**src/rtl/host_if_pkg.sv**
```systemverilog
// Shared types and default sizing for the host frame receiver.
package host_if_pkg;

    typedef enum logic [1:0] {
        ST_IDLE,
        ST_RECV,
        ST_HOLD
    } state_t;

    localparam int unsigned DEF_WORD_W = 8;
    localparam int unsigned DEF_DEPTH  = 256;

endpackage

```
**src/rtl/sync_edge_detect.sv**
```systemverilog
// Multi-flop synchroniser for one asynchronous host line with edge pulses.
module sync_edge_detect #(
    parameter int unsigned STAGES  = 2,
    parameter logic        RST_VAL = 1'b0
) (
    input  logic i_clk,
    input  logic i_rst,
    input  logic i_async,
    output logic o_level,
    output logic o_rise,
    output logic o_fall
);

    logic [STAGES-1:0] r_sync;
    logic              r_hist;

    // Shift the async line through the chain; keep one history flop for edges.
    always_ff @(posedge i_clk) begin
        if (i_rst) begin
            r_sync <= {STAGES{RST_VAL}};
            r_hist <= RST_VAL;
        end else begin
            r_sync <= {r_sync[STAGES-2:0], i_async};
            r_hist <= r_sync[STAGES-1];
        end
    end

    assign o_level = r_sync[STAGES-1];
    assign o_rise  = r_sync[STAGES-1] & ~r_hist;
    assign o_fall  = ~r_sync[STAGES-1] & r_hist;

endmodule

```
**src/rtl/host_frame_receiver.sv**
```systemverilog
// Captures a chip-select framed serial transaction into a word buffer and
// holds it for a downstream consumer until acknowledged.
module host_frame_receiver
    import host_if_pkg::*;
#(
    parameter int unsigned WORD_W      = DEF_WORD_W,
    parameter int unsigned DEPTH       = DEF_DEPTH,
    parameter int unsigned ADDR_W      = $clog2(DEPTH),
    parameter bit          MSB_FIRST   = 1'b0,
    parameter int unsigned SYNC_STAGES = 2
) (
    input  logic              inCLK,
    input  logic              inRST,
    input  logic              inTCK,
    input  logic              inTCS,
    input  logic              inTDI,
    input  logic [ADDR_W-1:0] inRdAddr,
    output logic [WORD_W-1:0] outRdData,
    input  logic              inFrameAck,
    output logic              outFrameDone,
    output logic              outFrameValid,
    output logic [ADDR_W:0]   outWordCount,
    output logic              outOverflow,
    output logic              outPartial,
    output logic              outRejected,
    output logic              outBusy
);

    localparam int unsigned BC_W = (WORD_W > 1) ? $clog2(WORD_W) : 1;
    localparam int unsigned SE_W = $clog2(SYNC_STAGES + 1);
    localparam logic [BC_W-1:0]   BC_LAST     = BC_W'(WORD_W - 1);
    localparam logic [ADDR_W:0]   DEPTH_C     = (ADDR_W + 1)'(DEPTH);
    localparam logic [SE_W-1:0]   SETTLE_LAST = SE_W'(SYNC_STAGES);

    logic w_tck_rise, w_tck_fall, w_tck_lvl;
    logic w_tcs_rise, w_tcs_fall, w_tcs_lvl;
    logic w_tdi_lvl, w_tdi_rise, w_tdi_fall;
    logic w_unused_edges;

    sync_edge_detect #(.STAGES(SYNC_STAGES), .RST_VAL(1'b0)) u_sync_tck (
        .i_clk(inCLK), .i_rst(inRST), .i_async(inTCK),
        .o_level(w_tck_lvl), .o_rise(w_tck_rise), .o_fall(w_tck_fall)
    );
    sync_edge_detect #(.STAGES(SYNC_STAGES), .RST_VAL(1'b1)) u_sync_tcs (
        .i_clk(inCLK), .i_rst(inRST), .i_async(inTCS),
        .o_level(w_tcs_lvl), .o_rise(w_tcs_rise), .o_fall(w_tcs_fall)
    );
    sync_edge_detect #(.STAGES(SYNC_STAGES), .RST_VAL(1'b0)) u_sync_tdi (
        .i_clk(inCLK), .i_rst(inRST), .i_async(inTDI),
        .o_level(w_tdi_lvl), .o_rise(w_tdi_rise), .o_fall(w_tdi_fall)
    );

    assign w_unused_edges = &{1'b0, w_tck_lvl, w_tck_fall, w_tdi_rise, w_tdi_fall};

    state_t              r_state;
    logic [BC_W-1:0]     r_bit_cnt;
    logic [ADDR_W:0]     r_word_cnt;
    logic [WORD_W-1:0]   r_shift;
    logic                r_done, r_valid, r_ovf, r_partial, r_rej;
    logic [SE_W-1:0]     r_settle;
    logic                r_armed;
    logic [WORD_W-1:0]   r_rd_data;
    logic [WORD_W-1:0]   r_mem [DEPTH];

    logic [WORD_W-1:0]   w_shift_next;
    logic                w_bit_in, w_word_end, w_we;

    always_comb begin
        w_shift_next = MSB_FIRST ? {r_shift[WORD_W-2:0], w_tdi_lvl}
                                 : {w_tdi_lvl, r_shift[WORD_W-1:1]};
        // A TCS rise in the same cycle as a TCK rise closes the frame and drops the bit.
        w_bit_in   = (r_state == ST_RECV) && !w_tcs_rise && w_tck_rise && !w_tcs_lvl;
        w_word_end = w_bit_in && (r_bit_cnt == BC_LAST);
        w_we       = !inRST && w_word_end && (r_word_cnt != DEPTH_C);
    end

    // After reset the synchronised TCS only reflects the pin once the chain has
    // flushed; a frame may start only after TCS has then been seen high, so a
    // frame interrupted by reset is never joined mid-way.
    always_ff @(posedge inCLK) begin
        if (inRST) begin
            r_settle <= '0;
            r_armed  <= 1'b0;
        end else if (r_settle != SETTLE_LAST) begin
            r_settle <= r_settle + 1'b1;
        end else if (w_tcs_lvl) begin
            r_armed <= 1'b1;
        end
    end

    // Frame FSM: idle, receiving bits, holding a completed frame.
    always_ff @(posedge inCLK) begin
        if (inRST) begin
            r_state    <= ST_IDLE;
            r_bit_cnt  <= '0;
            r_word_cnt <= '0;
            r_shift    <= '0;
            r_done     <= 1'b0;
            r_valid    <= 1'b0;
            r_ovf      <= 1'b0;
            r_partial  <= 1'b0;
            r_rej      <= 1'b0;
        end else begin
            r_done <= 1'b0;
            case (r_state)
                ST_IDLE: begin
                    if (w_tcs_fall && r_armed) begin
                        r_state    <= ST_RECV;
                        r_bit_cnt  <= '0;
                        r_word_cnt <= '0;
                        r_shift    <= '0;
                        r_ovf      <= 1'b0;
                        r_partial  <= 1'b0;
                    end
                end
                ST_RECV: begin
                    if (w_tcs_rise) begin
                        r_state   <= ST_HOLD;
                        r_done    <= 1'b1;
                        r_valid   <= 1'b1;
                        r_partial <= (r_bit_cnt != '0);
                    end else if (w_bit_in) begin
                        r_shift <= w_shift_next;
                        if (w_word_end) begin
                            r_bit_cnt <= '0;
                            if (r_word_cnt == DEPTH_C) begin
                                r_ovf <= 1'b1;
                            end else begin
                                r_word_cnt <= r_word_cnt + 1'b1;
                            end
                        end else begin
                            r_bit_cnt <= r_bit_cnt + 1'b1;
                        end
                    end
                end
                ST_HOLD: begin
                    if (inFrameAck) begin
                        r_state <= ST_IDLE;
                        r_valid <= 1'b0;
                        r_rej   <= 1'b0;
                    end else if (w_tcs_fall) begin
                        r_rej <= 1'b1;
                    end
                end
                default: r_state <= ST_IDLE;
            endcase
        end
    end

    // Buffer write port; contents deliberately not reset.
    always_ff @(posedge inCLK) begin
        if (w_we) begin
            r_mem[r_word_cnt[ADDR_W-1:0]] <= w_shift_next;
        end
    end

    // Registered buffer read port.
    always_ff @(posedge inCLK) begin
        if (inRST) begin
            r_rd_data <= '0;
        end else begin
            r_rd_data <= r_mem[inRdAddr];
        end
    end

    assign outRdData     = r_rd_data;
    assign outFrameDone  = r_done;
    assign outFrameValid = r_valid;
    assign outWordCount  = r_word_cnt;
    assign outOverflow   = r_ovf;
    assign outPartial    = r_partial;
    assign outRejected   = r_rej;
    assign outBusy       = (r_state == ST_RECV);

endmodule

```
**config.mk**
```make
export PLATFORM = ihp-sg13g2
export DESIGN_NAME = host_frame_receiver
export DESIGN_NICKNAME = d
export VERILOG_FILES = /design/src/rtl/host_if_pkg.sv /design/src/rtl/sync_edge_detect.sv /design/src/rtl/host_frame_receiver.sv
export SDC_FILE = /design/constraint.sdc
export NUM_CORES = 2
export LEC_CHECK = 0
export ABC_CLOCK_PERIOD_IN_PS = 2800
export BUFFER_PORTS_ARGS = -buffer_cell sg13g2_buf_4
export CAP_MARGIN = 20
export CORE_MARGIN = 25
export CORE_UTILIZATION = 35
export DETAILED_ROUTE_END_ITERATION = 7
export GPL_TIMING_DRIVEN = 0
export SYNTH_ARGS = -nofsm -noshare
export SYNTH_HDL_FRONTEND = slang
export SYNTH_SLANG_ARGS = --single-unit
```
**constraint.sdc**
```tcl
create_clock -name inCLK -period 2.8 [get_ports inCLK]
set_clock_uncertainty 0.05 [all_clocks]
set_input_delay 0.56 -clock inCLK [delete_from_list [all_inputs] [get_ports inCLK]]
set_output_delay 0.56 -clock inCLK [all_outputs]
set_load 0.02 [all_outputs]
```
; ---- Word level (Yosys, flattened, before mapping)
; Memory sizes are Yosys's and may differ from the RTL's. A register that Yosys moved wholly into a read port is not among the register bits.
; Index checks and enable logic that the tools add are counted.
[classes]
reduce_logical = 24
bitwise = 8
eq_ne = 14
n_lt_le_gt_ge = 0
add_sub_neg = 3
div_mod_pow = 0
n_mux = 35
multipliers = 0
shifts = 0
[op_table]
columns = op, n
row1 = $mux 9, 5
row2 = $mux 8, 3
row3 = $pmux 9 s2, 1
row4 = $pmux 8 s2, 1
row5 = $mux 1, 13
row6 = $mux 3, 4
row7 = $reduce_and 6->1, 2
row8 = $ne 2x2->1 const B, 5
row9 = $add 9x1->9 const B, 1
row10 = $eq 9x9->1 const B, 1
row11 = $ne 9x9->1 const B, 1
row12 = $reduce_and 3->1, 3
row13 = $ne 2x1->1 const B, 4
row14 = $logic_and 1x1->1, 7
row15 = $mux 2, 3
row16 = $pmux 1 s2, 3
row17 = $pmux 2 s3, 1
row18 = $pmux 3 s2, 1
row19 = $reduce_bool 2->1, 3
row20 = $not 1->1, 5
row21 = $reduce_and 2->1, 2
row22 = $reduce_and 4->1, 1
row23 = $add 3x1->3 const B, 1
row24 = $and 1x1->1, 3
row25 = other kinds (8), 10
[totals]
inputBits = 14
output_inout_bits = 23
ff_bits = 38
mem_count = 1
latch_bits = 0
ram_bits = 2048
mem_bits_ro = 0
[memory_table]
columns = memory, depth, word_bits, read_ports, rd_clocked_by_memory_dff, write_ports, line
row1 = r_mem, 256, 8, 1, 1, 1, host_frame_receiver.sv:63  ; logic [WORD_W-1:0] r_mem [DEPTH];

; ---- Depth between registers and ports, before layout
[logic_depth]
ltp_word = 11
mapped_depth = 14
ltp_nobuf = 8

; ---- By module
; A second synthesis with hierarchy kept.
[unflattened]
cells_unflattened = 6718
hier_area_um2 = 181459.2
[modules_own_cells]
columns = mod, instances, area_each_um2, cells_each, seq_area_each_um2
row1 = host_frame_receiver, 1, 180838.7, 6691, 102141.6
row2 = sync_edge_detect at u_sync_tck ..., 2, 210.5, 9, 147.0
row3 = sync_edge_detect at u_sync_tcs, 1, 199.6, 9, 147.0

; ---- Worst setup path after synthesis
; OpenSTA, ideal clock, no wires.
[synth_timing]
path_kind = input port to flip-flop
from = in inRdAddr[2]
to = reg r_rd_data[2] (netlist: outRdData[2]) (read register of r_mem)
path_buffers = 4
cell_stages = 10
required_time_ns = 2.629
path_slack_ns = 0.837
arrival_time_ns = 1.792
cell_sequence = buf_4 > buf_8 > buf_4 > buf_4 > mux4_1 > mux4_1 > o21ai_1 > a21oi_1 > nor3_1 > nand2_1
[synth_rtl]
columns = item, line
row1 = "start, declared", host_frame_receiver.sv:17  ; input logic [ADDR_W-1:0] inRdAddr,
row2 = "end, declared", host_frame_receiver.sv:62  ; logic [WORD_W-1:0] r_rd_data;

==> flow_summary.ini <==
[status]
status = finished, violations left
violations = fanout limit, setup timing

[placed_design]
gp_congestion = 0.589
dp_hpwl_microns = 516000
io_buffers = 30

[die]
die_w_microns = 770
io_pins = 37
taps = 0
initial_core_util_pct = 35.1
dieArea_sq_mm = 0.593
core-area_sq_mm = 0.517
rows = 190
die_y_microns = 770

[global_route]
grt_pass1_vias = 68218
grt_overflow = 0
grt_max_degree = 17
grt_antenna_before_repair = 28
grt_util_all_layers_pct = 13.8
grt_pass1_wl_microns = 827000

[timing]
report.final.hold_viol_count = 0
period_minus_slack_ns = 3.29
holdWs_ns = 0.205
fanout_violations = 5
tightest_slew_ns = 0.972
fmax_ghz = 0.304
period_share_pct = 117
fin_tns_setup_ns = -1.98
rsz0062_at_grt = yes
slew_viol_final = 0
finalSetupViolCount = 8
relSlewSlack_pct = 61.2
fin_ws_ns = -0.487

[worst_setup_path]
cp_cell_sequence = buf_4 > buf_2 > buf_1 > buf_1 > buf_2 > buf_1 > buf_1 > nand4_1 > and4_1 > a221oi_1
end_kind = flip-flop
worst-path-buf-inv = 7
slowest_stage = a221oi_1
slowest_delay_ns = 0.75
startpoint_type = input pin
arrival_ns = 3.35
worstSetupPathType = input pin to flip-flop
crit_path_max_fanout = 8
cp_top_family = buffers and inverters
path_common_cell = buf_1
cp_data_required_time_ns = 2.87

[cts]
cts_buffer_depth = 4
clkSinkCount = 2093
cts-buffers-inserted = 343
h-tree-depth = 6
path_clk_slew_ns = 0.02
root_buffer = buf_16
cts_tree = built
clk_latency_ns = 0.47

[logic_synthesis]
avgSynthCellArea_sq_um = 26.9
synth.most_common_cell = mux2_1
synth_commonest_cells = mux2_1, dfrbpq_1, mux4_1
synthTopCellsByArea = dfrbpq_1, mux2_1, mux4_1, buf_4, buf_8
synth_cell_type_count = 38
yosysTopAreaCell = dfrbpq_1
netlist_instances = 6759
synth-seq-cells = 2093
yosysSeqAreaShare_pct = 56.5
synthFlopType = dfrbpq_1
yosys_warnings = 1
syn-cell-area_sq_mm = 0.182
synth_top_area_share_pct = 56.5

[routing]
wl_per_cell_microns = 67.0
firstDrtPassIters = 5
drtIter0Drc = 7485
antenna_left = 0
drcViolationCount = 0
via_per_inst = 7.18
num_vias = 70107
routed_wl_microns = 655000

[layout]
seq_area_sq_mm = 0.103
multiInputGateArea_sq_mm = 0.0687
drive_above_1_share_pct = 12.3
fillers = 28758
layout.nets = 9737
area_growth_pct = 22.2

[job]
max_cap_violations = 0

[pwr]
switching_power_uw = 12100
p_seq_share_pct = 55.7
p_leak_uw = 20.2
max-vdd-ir-drop_mv = 9.32
p_int_uw = 60700
pwr-share-clk_pct = 39.5
swShare_pct = 16.6
power.total_uw = 72700
power_density_mw_per_mm2 = 328
power_frac_comb_pct = 4.8

[worst_hold_path]
hp-class = flip-flop to flip-flop
==> sequential cells by signal, summed over array words and instances, names as in the netlist, 2 cells and up <==
register           count
r_mem               2048
outWordCount           9
outRdData              8
r_shift                7
r_bit_cnt              3
r_settle               2
r_state                2
u_sync_tck.r_sync      2
u_sync_tcs.r_sync      2
u_sync_tdi.r_sync      2
==> cell usage in the layout, fill, tap and decap left out, types with 11 or more instances in the layout <==
cell type	instances
and2_1	34
mux2_1	2108
a22oi_1	59
nor3_1	27
nor2_1	192
nand2b_1	133
buf_2	127
mux4_1	510
inv_1	20
a221oi_1	33
nor2b_1	23
nand2_2	55
a21oi_2	11
a21o_1	12
tiehi	2093
buf_16	429
nand2_1	227
o21ai_1	152
or2_1	14
antennanp	25
a21oi_1	67
buf_8	236
nor2_2	13
nand3_1	82
buf_4	310
dfrbpq_1	2093
buf_1	603
nand4_1	26
==> worst register-to-register path, delay by kind of cell (launching register included) <==
| family | cells | stage delay (ns) |
|---|---|---|
| and+or+nand+nor | 5 | 0.69 |
| DFF | 1 | 0.19 |
| AOI/OAI and AO/OA | 3 | 1.48 |
==> final cells by class <==
class,count,area share (%)
antenna,25,0.0613
buffer,815,5.21
clock buffer,362,7.39
inverter,22,0.0679
multi-input combinational,3824,31.0
sequential,2093,46.2
tie,2093,6.85
timing repair buffer,531,3.22
==> logic make-up (layout without fill, tap and decap cells) <==
family / count (synthesis) / after routing / share of synthesized area (%)
multiplexers: 2621 / 2621 / 31.8
AO/OA/AOI/OAI: 335 / 335 / 1.86
XOR/XNOR: 9 / 9 / 0.0720
AND/OR/NAND/NOR: 859 / 859 / 4.03
buffers and inverters: 841 / 1730 / 5.76
flip-flops: 2093 / 2093 / 56.5
other: 1 / 2118 / 0.00400
==> through the flow <==
step / std cells / instance area, sq um / utilization [%] / setup slack (ns)
after floorplan: 8851 / 197000 / - / 0.837
after global placement: 8881 / 197000 / 38.2 / -1.44
after detailed placement: 9355 / 201000 / 38.9 / -4.53
after CTS: 9731 / 221000 / 42.7 / -0.145
after global routing: 9747 / 222000 / 42.9 / -0.0852
final: 9765 / 222000 / 42.9 / -0.487
==> power by group through the flow <==
stage               sequential, uW  combinational (uW)  clock, uW
floorplan                    40900                1610          0
global placement             40900                2760          0
global route                 40500                3530      29500
finish                       40500                3490      28700
CTS                          40500                3300      28300
detailed placement           40900                3120          0
==> metal layers <==
metal	global-route usage, %	wire length (microns)
Metal3	22.6	291000
Metal4	3.29	71800
Metal2	28.6	271000
Metal5	1.23	20900
==> worst paths after layout <==
check | from | to | cells after the start | slack, ns
max | inRdAddr[5] | outRdData[0]$_SDFF_PP0_ | 10 | -0.49
min | u_sync_tck.r_sync[0]$_SDFF_PP0_ | u_sync_tck.r_sync[1]$_SDFF_PP0_ | 1 | 0.20
max reg2reg | r_mem[162][0]$_DFFE_PP_ | outRdData[0]$_SDFF_PP0_ | 8 | 0.03
min reg2reg | u_sync_tck.r_sync[0]$_SDFF_PP0_ | u_sync_tck.r_sync[1]$_SDFF_PP0_ | 1 | 0.20
==> timing repair <==
action | 4_1_cts | 5_1_grt
gates resized for setup | 490 | 74
hold buffers | 3 | 0
pin swaps | 41 | 24
endpoints found under the hold margin | 3 | 0
setup endpoints to repair | 499 | 120
setup buffers | 26 | 19
(Power assumes the default switching activity.)
